<file path="config.mk">
export PLATFORM = asap7
export DESIGN_NAME = instr_fetch
export DESIGN_NICKNAME = d
export VERILOG_FILES = /design/src/rtl/instr_fetch.sv
export SDC_FILE = /design/constraint.sdc
export NUM_CORES = 1
export LEC_CHECK = 0
export BUFFER_PORTS_ARGS = -buffer_cell BUFx2_ASAP7_75t_R
export CORE_MARGIN = 1
export CORE_UTILIZATION = 50
export CORNER = WC
export CTS_CLUSTER_DIAMETER = 10
export CTS_CLUSTER_SIZE = 30
export DETAILED_ROUTE_END_ITERATION = 6
export GPL_TIMING_DRIVEN = 0
export PLACE_DENSITY = 0.75
export SYNTH_ARGS = -nofsm -noshare
export SYNTH_HDL_FRONTEND = slang
export SYNTH_SLANG_ARGS = --single-unit
export TNS_END_PERCENT = 50
</file>
<file path="constraint.sdc">
# times in ps, capacitances in fF
create_clock -name clk -period 620 [get_ports clk]
set_input_delay 62 -clock clk [delete_from_list [all_inputs] [get_ports clk]]
set_output_delay 62 -clock clk [all_outputs]
set_load 0.5 [all_outputs]
</file>
<file path="src/rtl/instr_fetch.sv">
`default_nettype none
// ============================================================================
// Module      : instr_fetch
// Description : Instruction fetch stage. Owns the program counter, drives the
//               instruction-memory read port, re-aligns the 1-cycle registered
//               read data with its PC, and offers a valid/stall handshake to
//               decode. Handles execute redirects and halts on ECALL.
// Revision    : 1.0 - initial release
// ============================================================================
module instr_fetch #(
  parameter logic [31:0] RESET_PC = 32'h0100_0000,
  parameter logic [31:0] PC_STEP  = 32'd4
) (
  input  logic        clk,
  input  logic        rst_n,
  output logic        o_imem_rd,
  output logic [31:0] o_imem_addr,
  input  logic [31:0] i_imem_instr,
  input  logic        i_stall,
  input  logic        i_redirect_en,
  input  logic [31:0] i_redirect_pc,
  output logic        o_if_valid,
  output logic [31:0] o_if_instr,
  output logic [31:0] o_if_pc,
  output logic        o_halted
);

  typedef enum logic [1:0] {
    ST_RUN     = 2'd0,
    ST_STALLED = 2'd1,
    ST_HALTED  = 2'd2
  } state_t;

  state_t      r_state;
  state_t      w_state_nxt;

  logic [31:0] r_fetch_pc;
  logic [31:0] r_resp_pc;
  logic        r_resp_valid;
  logic [31:0] r_hold_instr;
  logic [31:0] r_hold_pc;
  logic        r_hold_valid;

  logic        w_redirect;
  logic [31:0] w_redirect_tgt;
  logic        w_issue;
  logic        w_capture;
  logic        w_release;
  logic        w_accept;
  logic        w_is_ecall;
  logic        w_out_valid;
  logic [31:0] w_out_instr;
  logic [31:0] w_out_pc;

  // Redirects are ignored once halted; target is forced word aligned.
  assign w_redirect     = i_redirect_en && (r_state != ST_HALTED);
  assign w_redirect_tgt = i_redirect_pc & ~32'd3;

  // Presented instruction: the captured copy while stalled, otherwise the
  // live memory data aligned with the PC that requested it.
  always_comb begin
    w_out_valid = 1'b0;
    w_out_instr = 32'd0;
    w_out_pc    = r_resp_pc;
    if (r_hold_valid) begin
      w_out_valid = 1'b1;
      w_out_instr = r_hold_instr;
      w_out_pc    = r_hold_pc;
    end else if (r_resp_valid) begin
      w_out_valid = 1'b1;
      w_out_instr = i_imem_instr;
    end
    if (r_state == ST_HALTED) begin
      w_out_valid = 1'b0;
    end
  end

  // A redirect squashes whatever is presented, so it is never accepted.
  assign w_accept   = w_out_valid && !i_stall && !w_redirect;
  assign w_is_ecall = (w_out_instr[6:0] == 7'b1110011) &&
                      (w_out_instr[14:12] == 3'b000) &&
                      (w_out_instr[31:20] == 12'd0);

  // Next-state and fetch-control decode.
  always_comb begin
    w_state_nxt = r_state;
    w_issue     = 1'b0;
    w_capture   = 1'b0;
    w_release   = 1'b0;
    case (r_state)
      ST_RUN: begin
        if (w_redirect) begin
          w_issue     = 1'b1;
          w_state_nxt = ST_RUN;
        end else if (!i_stall) begin
          w_issue = 1'b1;
          if (w_accept && w_is_ecall) begin
            w_state_nxt = ST_HALTED;
          end
        end else if (w_out_valid) begin
          // Memory data will not stay put once fetch moves on, so the
          // presented word must be captured before stalling.
          w_capture   = 1'b1;
          w_state_nxt = ST_STALLED;
        end
      end
      ST_STALLED: begin
        if (w_redirect) begin
          w_issue     = 1'b1;
          w_state_nxt = ST_RUN;
        end else if (!i_stall) begin
          w_issue     = 1'b1;
          w_release   = 1'b1;
          w_state_nxt = w_is_ecall ? ST_HALTED : ST_RUN;
        end
      end
      ST_HALTED: begin
        w_state_nxt = ST_HALTED;
      end
      default: begin
        w_state_nxt = ST_RUN;
      end
    endcase
  end

  // State register.
  always_ff @(posedge clk or negedge rst_n) begin
    if (!rst_n) begin
      r_state <= ST_RUN;
    end else begin
      r_state <= w_state_nxt;
    end
  end

  // Program counter: follows redirects, otherwise steps on every issue.
  always_ff @(posedge clk or negedge rst_n) begin
    if (!rst_n) begin
      r_fetch_pc <= RESET_PC;
    end else if (w_redirect) begin
      r_fetch_pc <= (w_redirect_tgt + PC_STEP) & ~32'd3;
    end else if (w_issue) begin
      r_fetch_pc <= r_fetch_pc + PC_STEP;
    end
  end

  // Response tracker: remembers which PC the memory is returning data for.
  always_ff @(posedge clk or negedge rst_n) begin
    if (!rst_n) begin
      r_resp_valid <= 1'b0;
      r_resp_pc    <= 32'd0;
    end else if (w_issue) begin
      r_resp_valid <= 1'b1;
      r_resp_pc    <= w_redirect ? w_redirect_tgt : r_fetch_pc;
    end
  end

  // Hold buffer for the instruction presented when decode stalls.
  always_ff @(posedge clk or negedge rst_n) begin
    if (!rst_n) begin
      r_hold_valid <= 1'b0;
      r_hold_instr <= 32'd0;
      r_hold_pc    <= 32'd0;
    end else if (w_redirect) begin
      r_hold_valid <= 1'b0;
    end else if (w_capture) begin
      r_hold_valid <= 1'b1;
      r_hold_instr <= i_imem_instr;
      r_hold_pc    <= r_resp_pc;
    end else if (w_release) begin
      r_hold_valid <= 1'b0;
    end
  end

  // Read enable is suppressed while reset is asserted so the memory sees no
  // request until the first cycle after release.
  assign o_imem_rd   = w_issue && rst_n;
  assign o_imem_addr = w_redirect ? w_redirect_tgt : r_fetch_pc;
  assign o_if_valid  = w_out_valid;
  assign o_if_instr  = w_out_instr;
  assign o_if_pc     = w_out_pc;
  assign o_halted    = (r_state == ST_HALTED);

endmodule
`default_nettype wire

</file>
Word-level counts from Yosys, hierarchy flattened
Cells that the tools add are included.
{ "word_totals": {"inputBits": 68, "latch_bits": 0, "mem_bits_ro": 0, "out_inout_bits": 99, "n_memories": 0, "register_bits": 132, "ram_bits": 0} }
{ "op_classes": {"mul": 0, "bitwise": 1, "n_addsub": 2, "magnitude_cmp": 0, "shifts": 0, "mux": 29, "div": 0, "reduce_logical": 17, "eq_ne": 7} }
{ "op_table": {"columns": ["op", "count"], "rows": [
  ["two-way mux 32 bit", 6],
  ["adder 32 x 3 -> 32 bit (second input constant)", 2],
  ["two-way mux 1 bit", 15],
  ["two-way mux 2 bit", 7],
  ["logical NOT 12 bit", 1],
  ["!= test 4 bit (second input constant)", 2],
  ["== test 7 bit (second input constant)", 1],
  ["logical AND 1 bit", 7],
  ["case mux 2 bit (3 select lines)", 1],
  ["logical NOT 3 bit", 1],
  ["!= test 3 bit (second input constant)", 1],
  ["AND reduction 3 bit", 1],
  ["nonzero test 3 bit", 1],
  ["== test 2 x 1 -> 1 bit (second input constant)", 1],
  ["== test 2 bit (second input constant)", 1],
  ["logical NOT 1 bit", 2],
  ["logical NOT 2 bit", 1],
  ["!= test 2 bit (second input constant)", 1],
  ["AND reduction 2 bit", 1],
  ["nonzero test 2 bit", 1],
  ["OR reduction 2 bit", 1],
  ["NOT 1 bit", 1]
]} }

Depth between registers and ports, before layout
Gate-level depths: netlist (run 1).
{ "logic_depth": {"depth_word": 10, "mapped_depth": 11} }

Worst setup path before layout (run 1)
OpenSTA, ideal clock, no wires.
{ "synth_timing": {"kind": "register to register", "from": "register r_state[0]", "to": "register r_fetch_pc[29]", "synth_period_minus_slack_ps": 519.8, "path_slack_ps": 100.2, "required_time_ps": 587.0, "setup_ps": 33.0, "stages_incl_launch_ff": 11, "t_arrival_ps": 486.9, "path_cell_list": "DFFASRHQNx1 INVx2 BUFx4f OA211x2 AO21x1 AND3x1 BUFx3 AND4x2 AND3x1 OA211x2 BUFx3"} }
{ "synth_between": {"elab_chain_len": 5} }
{ "synth_lines": {"columns": ["item", "line_no", "rtl"], "rows": [
  ["start: declaration", "34", "state_t r_state;"],
  ["start signal: assignment", "131", "r_state <= w_state_nxt;"],
  ["!= test 2 bit", "56", "assign w_redirect = i_redirect_en && (r_state != ST_HALTED);"],
  ["logical AND 1 bit", "56", null],
  ["two-way mux 1 bit", "108", "if (w_redirect) begin"],
  ["two-way mux 1 bit", null, null],
  ["nonzero test 2 bit (no source line)", null, null],
  ["end signal: assignment", "140", "r_fetch_pc <= (w_redirect_tgt + PC_STEP) & ~32'd3;"],
  ["end signal: assignment", "142", "r_fetch_pc <= r_fetch_pc + PC_STEP;"],
  ["end: declaration", "37", "logic [31:0] r_fetch_pc;"]
]} }
Parallel ways exist; a longest one is shown, timed or not.
A chain may end at the register's enable or synchronous reset.

Final worst setup path (run 1)
{ "layout_timing": {"from": "register r_state[0]", "to": "output o_imem_addr[9]"} }
{ "layout_between": {"elab_chain_len": 3} }
{ "layout_lines": {"columns": ["item", "line_no", "rtl"], "rows": [
  ["!= test 2 bit", "56", null],
  ["logical AND 1 bit", "56", null],
  ["two-way mux 32 bit", "177", "assign o_imem_addr = w_redirect ? w_redirect_tgt : r_fetch_pc;"],
  ["end: declaration", "17", "output logic [31:0] o_imem_addr,"]
]} }
Every way passes these cells.

==> flow_metrics.tcl, run 1 <==
set metrics [dict create \
    p_comb_frac 0.272 \
    critPathMaxFanout 10 \
    cpPeakStageDelay_ps 102 \
    drt-total-wl_um 2880 \
    vdd_drop_max_uv 1919 \
    ys_async_sr_fraction 1.000 \
    dp_cells 1241 \
    total_power_mw 0.5773 \
    dieWidth_um 17.06 \
    finalSetupViolCount 0 \
    fmax_mhz 1652 \
    drc_errors 0 \
    drive_above_1_share 0.3802 \
    rows 55 \
    grt_pass1_wl_um 4460 \
    final_cell_mix "285 x BUFx2, 126 x DFFASRHQNx1, 126 x TIEHIx1, 98 x AO21x1, 83 x AND3x1" \
    fp.dieH_um 17.06 \
    routabilityCongestion 0.6077 \
    critical_path.startpoint "r_state[0]" \
    clockBufferDepth 2 \
    leakage_nw 1391 \
    relSlewSlack 0.1990 \
    cp_slowest_cell "DFFASRHQNx1" \
    critical-path-top-delay-family "buffers and inverters" \
    final_nets 1259 \
    rr_endpoint "r_fetch_pc[29]" \
    netlist_instances 841 \
    synth_seq_cells 126 \
    crit_buf_inv 6 \
    cts-root-buf "BUFx4" \
    n_antenna_cell 0 \
    avgSynthCellArea_um2 0.1349 \
    r2r_cells 8 \
    finalHoldViolations 0 \
    final_cells 1312 \
    wl_per_cell_um 2.195 \
    insertion_delay_ps 126 \
    cp.depth 9 \
    p_per_area_nw_per_um2 4031 \
    track_usage 0.1214 \
    grt_overflow_total 0 \
    endpoint_kind "primary output" \
    p_clk_frac 0.348 \
    status "complete, no violations" \
    finClkSkew_ps 12.62 \
    post-route-cell-area_um2 143.2 \
    hpwl_um 2139 \
    dpl_cell_area_um2 134.9 \
    start_kind "register" \
    grt_max_degree 51 \
    internal_power_mw 0.4040 \
    drv_slew 0 \
    final_common_cell "BUFx2" \
    grt_setup_unrepaired "yes" \
    worstPathCellList "INVx2 -> BUFx6f -> OA21x2 -> BUFx6f -> BUFx6f -> NOR2x1 -> AO21x1 -> BUFx2 -> BUFx2" \
    io_pins 167 \
    r2r-start "r_state[1]" \
    crit_type "register to primary output" \
    seq_area_frac_synth 0.4210 \
    core_area_um2 222.9 \
    cp.required_ps 558 \
    period_share 0.9761 \
    syn_area_um2 113.5 \
    grt_pass1_vias 8742 \
    first_iter_violations 191 \
    r2r_setup_slack_ps 55 \
    tightest_slew_ps 256.3 \
    cts_tree "done" \
    io_buffers 160 \
    synth_ff_type "DFFASRHQNx1" \
    fin_crit_ps 605.2 \
    holdCritPathClass "input port to register" \
    p_seq_frac 0.379 \
    cap_violations 0 \
    vias 9410 \
    dieArea_um2 291.1 \
    p_sw_mw 0.1719 \
    cts.clk_slew.worst_paths_ps 22 \
    areaGrowthSynthToFinish_pct 26.21 \
    ant_nets 0 \
    dr.pass1.iters 4 \
    numCtsBuffers 17 \
    worst_path_most_repeated_cell "BUFx6f" \
    p_sw_frac 0.2978 \
    worstPathArrival_ps 543 \
    synth_warnings 1 \
    n_fill_cell 1268 \
    initial_core_util 0.5090 \
    htree_levels 4 \
    endpoint "o_imem_addr[9]" \
    cts.sinks 126 \
    synthDistinctLibCells 34 \
    post_drt_via_cell_ratio 7.172 \
]
[logic make-up (layout without fill, tap and decap cells)]
group	count (synthesis)	after routing	synth area share
compound gates	282	282	0.2659
xor+xnor	11	11	0.01581
buf+inv	155	388	0.08712
flops	126	126	0.4210
other cells	2	130	0.0007710
simple gates	265	265	0.2095
[stage by stage]
stage,hold slack [ps],worst slack (ps),utilization,TNS [ps]
global placement,87.89,-41.43,0.6008,-41.43
global route,0.2011,-1.236,0.6424,-2.008
detailed placement,74.38,46.79,0.6050,0
floorplan,19.16,100.2,-,0
finish,4.317,14.82,0.6424,0
CTS,1.435,0.8098,0.6416,0
[timing repair]
action / 4_1_cts / 5_1_grt
hold buffers: 35 / 0
endpoints found under the setup margin: 21 / 31
setup buffers: 5 / 1
pin swaps: 0 / 0
hold endpoints to repair: 67 / 0
gates resized for setup: 4 / 6
gates cloned: 0 / 0
[registers in the layout (all words and copies together) (netlist names)]
register	flops
r_resp_valid	1
r_resp_pc	30
r_hold_valid	1
r_hold_pc	30
r_hold_instr	32
r_state	2
r_fetch_pc	30
[worst min path at each step]
stage	slack [ps]	cells after the start	endpoint	startpoint
global route	0.2	3	r_hold_instr[6]	i_imem_instr[6]
detailed placement	74	1	r_hold_instr[24]	rst_n
floorplan	19	0	r_fetch_pc[24]	rst_n
finish	4	4	r_fetch_pc[28]	i_redirect_pc[28]
global placement	88	1	r_hold_pc[27]	r_hold_pc[27]
CTS	1	4	r_fetch_pc[28]	i_redirect_pc[28]
[power by group through the flow]
| stage | clock [mW] | combinational [mW] | sequential [mW] |
|---|---|---|---|
| CTS | 0.201 | 0.157 | 0.219 |
| detailed placement | 0 | 0.153 | 0.222 |
| floorplan | 0 | 0.107 | 0.218 |
| global route | 0.208 | 0.166 | 0.221 |
| global placement | 0 | 0.150 | 0.222 |
| finish | 0.201 | 0.157 | 0.219 |
[tightest hold or removal path, stage by stage]
cell and delay [ps]:
BUFx2 27, OAI21x1 20, AO21x1 23, AOI22x1 14
[routing by layer]
metal  wire [um]  track usage  vias up
M1             -            -     3439
M2          1018       0.2892     5119
M3          1351       0.2373      710
M4           376      0.03698      142
M5           134      0.03348        0
M6             0            0        0
M7             0            0        -
[cell type report]
type,instances,area [um2],share of cell area
buffer,98,7.552,0.05274
inverter,57,2.522,0.01761
multi-input combinational,558,55.72,0.3891
tie,130,5.686,0.03971
tap,110,3.208,0.02240
timing repair buffer,203,15.60,0.1089
clock buffer,27,4.899,0.03421
sequential,126,47.76,0.3335
clock inverter,3,0.2479,0.001731
[cell usage after synthesis (2+ instances only)]
cell type / instances / area share
DFFASRHQNx1: 126 / 0.42
AO21x1: 98 / 0.076
BUFx2: 88 / 0.057
AND3x1: 83 / 0.064
AOI21x1: 68 / 0.070
INVx1: 56 / 0.022
AND2x2: 50 / 0.039
NAND2x1: 48 / 0.037
NOR2x1: 44 / 0.034
OA21x2: 39 / 0.035
AO22x1: 29 / 0.034
OA211x2: 21 / 0.022
OAI21x1: 15 / 0.015
OR3x1: 15 / 0.012
AND4x1: 9 / 0.0081
OR4x1: 9 / 0.0081
XOR2x2: 9 / 0.013
BUFx3: 8 / 0.0062
AO32x1: 4 / 0.0041
AO221x1: 3 / 0.0039
AOI211x1: 3 / 0.0046
AND5x1: 2 / 0.0021
OR2x2: 2 / 0.0015
XOR2x1: 2 / 0.0031
(Power assumes the default switching activity.)
==> run 2, diff against run 1 <==
BUFFER_PORTS_ARGS = default   (was -buffer_cell BUFx2_ASAP7_75t_R)
DONT_BUFFER_PORTS = 1   (was default)
PLACE_DENSITY = 0.69   (was 0.75)
==> flow_metrics.tcl, run 2 (same netlist as run 1, synthesis figures left out) <==
set metrics [dict create \
    insertion_delay_ps 124 \
    drive_above_1_share 0.3112 \
    core_area_um2 222.9 \
    cts.sinks 126 \
    drt-total-wl_um 2954 \
    n_fill_cell 1255 \
    finalSetupTns_ps 0 \
    setup_slack_ps 17.52 \
    r2r_cells 8 \
    finalSetupViolCount 0 \
    final_common_cell "BUFx2" \
    p_per_area_nw_per_um2 4111 \
    start_kind "register" \
    endpoint_kind "primary output" \
    finalHoldViolations 0 \
    hpwl_um 2060 \
    cts.clk_slew.worst_paths_ps 24 \
    grt_overflow_total 0 \
    initial_core_util 0.5090 \
    largest_reg_flops 32 \
    dieArea_um2 291.1 \
    fin_crit_ps 602.5 \
    cap_violations 0 \
    first_iter_violations 199 \
    vdd_drop_max_uv 1648 \
    dpl_cell_area_um2 122.3 \
    drv_slew 0 \
    cts-root-buf "BUFx4" \
    vias 8913 \
    io_buffers 0 \
    wl_per_cell_um 2.476 \
    fmax_mhz 1660 \
    pre_cts_ws_ps 48.91 \
    route.m3.wl_um 1396 \
    relSlewSlack 0.5416 \
    n_antenna_cell 0 \
    crit_type "register to primary output" \
    holdCritPathClass "input port to register" \
    m4_length_um 432 \
    cp.required_ps 558 \
    dr.pass1.iters 4 \
    highest_layer "M5" \
    clockBufferDepth 2 \
    routabilityCongestion 0.5793 \
    post_drt_via_cell_ratio 7.471 \
    whs_path_depth 4 \
    final_nets 1139 \
    critPathMaxFanout 10 \
    grt_max_degree 127 \
    grt_setup_unrepaired "no" \
    dp_cells 1079 \
    grt_pass1_wl_um 4434 \
    areaGrowthSynthToFinish_pct 18.40 \
    hold_start "i_redirect_pc[11]" \
    cts_tree "done" \
    total_power_mw 0.5523 \
    drc_errors 0 \
    grt_pass1_vias 7990 \
    io_pins 167 \
    ant_nets 0 \
    status "complete, no violations" \
    rr_endpoint "r_fetch_pc[23]" \
    final_cells 1193 \
    rows 55 \
    finClkSkew_ps 8.567 \
    final_cell_mix "166 x BUFx2, 126 x DFFASRHQNx1, 126 x TIEHIx1, 98 x AO21x1, 83 x AND3x1" \
    worstPathArrival_ps 540 \
    fp.dieH_um 17.06 \
    r2r_setup_slack_ps 47 \
    track_usage 0.1229 \
    leakage_nw 1295 \
    post-route-cell-area_um2 134.3 \
    holdPathEnd "r_fetch_pc[13]" \
    htree_levels 4 \
    tightest_slew_ps 146.7 \
    r2r-start "r_state[1]" \
    period_share 0.9717 \
    numCtsBuffers 17 \
    top_register "r_hold_instr" \
    dieWidth_um 17.06 \
    wl_m2_um 993 \
]
## run 2: cell count changes in the layout (fill, tap and decap cells not counted)
cell    before  now
INVx4        0    3
INVx6        0    2
BUFx4f       0    1
BUFx3       13    9
BUFx2      285  166
INVx1       55   56
INVx5        1    3
BUFx8        4    2
BUFx6f       4    2
INVx2        2    1
## run 2: metal layers
layer / up-vias / track usage
M1: 3202 / -
M2: 4848 / 0.2843
M3: 741 / 0.2410
M4: 122 / 0.04917
M5: 0 / 0.02994
M6: 0 / 0
M7: - / 0
## run 2: report_power, final
group	total (mW)	internal, mW	leakage (nW)	switching (mW)
registers	0.218	0.194	310	0.0236
clock network	0.200	0.116	101	0.0837
logic	0.134	0.0658	883	0.0675
## run 2: worst max-delay path, stage by stage (launching register included)
cell and delay, ps:
DFFASRHQNx1 117, OAI21x1 89, BUFx2 86, BUFx3 62, NAND2x1 25, OA21x2 36
## run 2: worst max path at each step
stage,end,cells past startpoint,slack (ps),startpoint
finish,o_imem_addr[17],5,18,r_state[1]
global route,o_if_pc[20],5,1,r_hold_valid
CTS,o_imem_addr[9],8,0.5,r_state[0]
detailed placement,r_fetch_pc[23],8,49,r_state[1]
global placement,r_fetch_pc[23],8,43,r_state[1]
floorplan,r_fetch_pc[29],10,100,r_state[0]
## run 2: what timing repair did
item	in CTS	in global routing
cloned	0	0
hold buffers	74	3
setup buffers	2	2
endpoints found under the setup margin	16	22
hold endpoints to repair	166	14
## run 2: stage by stage
stage,hold WS (ps),util
floorplan,19.16,-
global placement,38.19,0.5485
detailed placement,37.67,0.5485
CTS,1.432,0.5967
global route,0.4313,0.6026
finish,5.170,0.6026
## run 2: cell type report
| cell class | count | area, um2 | share of cell area |
|---|---|---|---|
| tie | 130 | 5.686 | 0.04233 |
| inverter | 57 | 2.508 | 0.01867 |
| sequential | 126 | 47.76 | 0.3555 |
| tap | 110 | 3.208 | 0.02388 |
| buffer | 98 | 7.465 | 0.05557 |
| multi-input combinational | 558 | 55.72 | 0.4148 |
| timing repair buffer | 83 | 6.882 | 0.05123 |
| clock buffer | 21 | 4.155 | 0.03093 |
| clock inverter | 10 | 0.9477 | 0.007054 |
==> run 3, diff against run 2 <==
clock period = 610 ps   (was 620 ps; I/O delays follow)
==> flow_metrics.tcl, run 3 (same netlist as run 1, synthesis figures left out) <==
set metrics [dict create \
    status "complete, no violations" \
    finalSetupViolCount 0 \
    routabilityCongestion 0.5793 \
    critPathMaxFanout 10 \
    n_antenna_cell 0 \
    vias 8929 \
    r2r-start "r_state[1]" \
    grt_pass1_vias 7990 \
    dieWidth_um 17.06 \
    holdPathEnd "r_fetch_pc[13]" \
    whs_path_depth 4 \
    fmax_mhz 1709 \
    drt-total-wl_um 2951 \
    track_usage 0.1229 \
    cap_violations 0 \
    fin_crit_ps 585.3 \
    largest_reg_flops 32 \
    worstPathArrival_ps 524 \
    final_common_cell "BUFx2" \
    wl_per_cell_um 2.469 \
    hpwl_um 2060 \
    leakage_nw 1300 \
    grt_overflow_total 0 \
    insertion_delay_ps 124 \
    worst_hold_slack_ps 4.429 \
    period_share 0.9595 \
    drive_above_1_share 0.3124 \
    finalSetupTns_ps 0 \
    top_register "r_hold_instr" \
    grt_pass1_wl_um 4434 \
    relSlewSlack 0.5435 \
    post_drt_via_cell_ratio 7.472 \
    cts.clk_slew.worst_paths_ps 23 \
    cp.required_ps 549 \
    dieArea_um2 291.1 \
    hold_start "i_redirect_pc[11]" \
    cts.sinks 126 \
    dr.pass1.iters 4 \
    p_per_area_nw_per_um2 4172 \
    finClkSkew_ps 8.245 \
    areaGrowthSynthToFinish_pct 18.61 \
    final_nets 1141 \
    grt_setup_unrepaired "no" \
    final_cell_mix "164 x BUFx2, 126 x DFFASRHQNx1, 126 x TIEHIx1, 98 x AO21x1, 83 x AND3x1" \
    numCtsBuffers 17 \
    start_kind "register" \
    critical_path.startpoint "r_state[1]" \
    cts-root-buf "BUFx4" \
    grt_max_degree 127 \
    drc_errors 0 \
    drv_slew 0 \
    io_buffers 0 \
    initial_core_util 0.5090 \
    first_iter_violations 203 \
    rr_endpoint "r_fetch_pc[23]" \
    fp.dieH_um 17.06 \
    rows 55 \
    vdd_drop_max_uv 1674 \
    crit_type "register to primary output" \
    holdCritPathClass "input port to register" \
    endpoint_kind "primary output" \
    core_area_um2 222.9 \
    ant_nets 0 \
    io_pins 167 \
    finalHoldViolations 0 \
    r2r_setup_slack_ps 43 \
    clockBufferDepth 2 \
    r2r_cells 8 \
    tightest_slew_ps 146.1 \
    htree_levels 4 \
    cts_tree "done" \
]
==> run 3: changes by cell type in the layout (fill, tap and decap cells not counted), sizes merged <==
cell	delta
BUF	+2
==> run 3: timing repair <==
action                                 CTS  global route
setup buffers                            2             2
endpoints found under the hold margin  166            15
pin swaps                                0             1
setup endpoints to repair               17            38
hold buffers                            74             5
==> run 3: critical path: stages, from the launching register on <==
cell         delay, ps
DFFASRHQNx1        109
BUFx3               58
OA21x2              55
BUFx6f              40
BUFx6f              39
NOR2x1              20
AO21x1              35
BUFx2               37
==> run 3: layout make-up <==
class	count	area, um2
Fill cell	1255	88.35
Multi-Input combinational cell	558	55.72
Sequential cell	126	47.76
Buffer	98	7.552
Timing Repair Buffer	85	7.028
Tie cell	130	5.686
Clock buffer	21	4.155
Tap cell	110	3.208
Inverter	57	2.508
Clock inverter	10	0.9477
==> run 3: metrics by stage <==
| step | utilization | cell area (um2) | instances | setup WS, ps | total power, mW |
|---|---|---|---|---|---|
| 6_report | 0.6037 | 134.6 | 1195 | 24.72 | 0.5615 |
| 3_3_place_gp | 0.5485 | 122.3 | 1079 | 33.17 | 0.3477 |
| 5_1_grt | 0.6037 | 134.6 | 1195 | 4.918 | 0.5785 |
| 3_5_place_dp | 0.5485 | 122.3 | 1079 | 38.91 | 0.3489 |
| 4_1_cts | 0.5968 | 133.0 | 1186 | 0.1472 | 0.5603 |
| 2_1_floorplan | - | 119.1 | 969 | 90.18 | 0.3300 |
==> run 3: per-layer routing <==
metal | routed length [um] | track usage
M2 | 1005 | 0.2843
M3 | 1390 | 0.2411
M4 | 424 | 0.04917
M5 | 131 | 0.02994
M6 | 0 | 0
M7 | 0 | 0
==> run 3: where the power goes <==
group          internal, mW  leakage (nW)  switching, mW
logic                0.0672           889         0.0686
clock network         0.118           101         0.0848
registers             0.198           310         0.0241
==> run 3: worst max-delay path by stage <==
stage / end / cells after the start / slack, ps
6_report: o_imem_addr[5] / 7 / 25
5_1_grt: o_imem_addr[7] / 8 / 5
4_1_cts: o_imem_addr[9] / 8 / 0.1
3_5_place_dp: r_fetch_pc[23] / 8 / 39
3_3_place_gp: r_fetch_pc[23] / 8 / 33
2_1_floorplan: r_fetch_pc[29] / 10 / 90
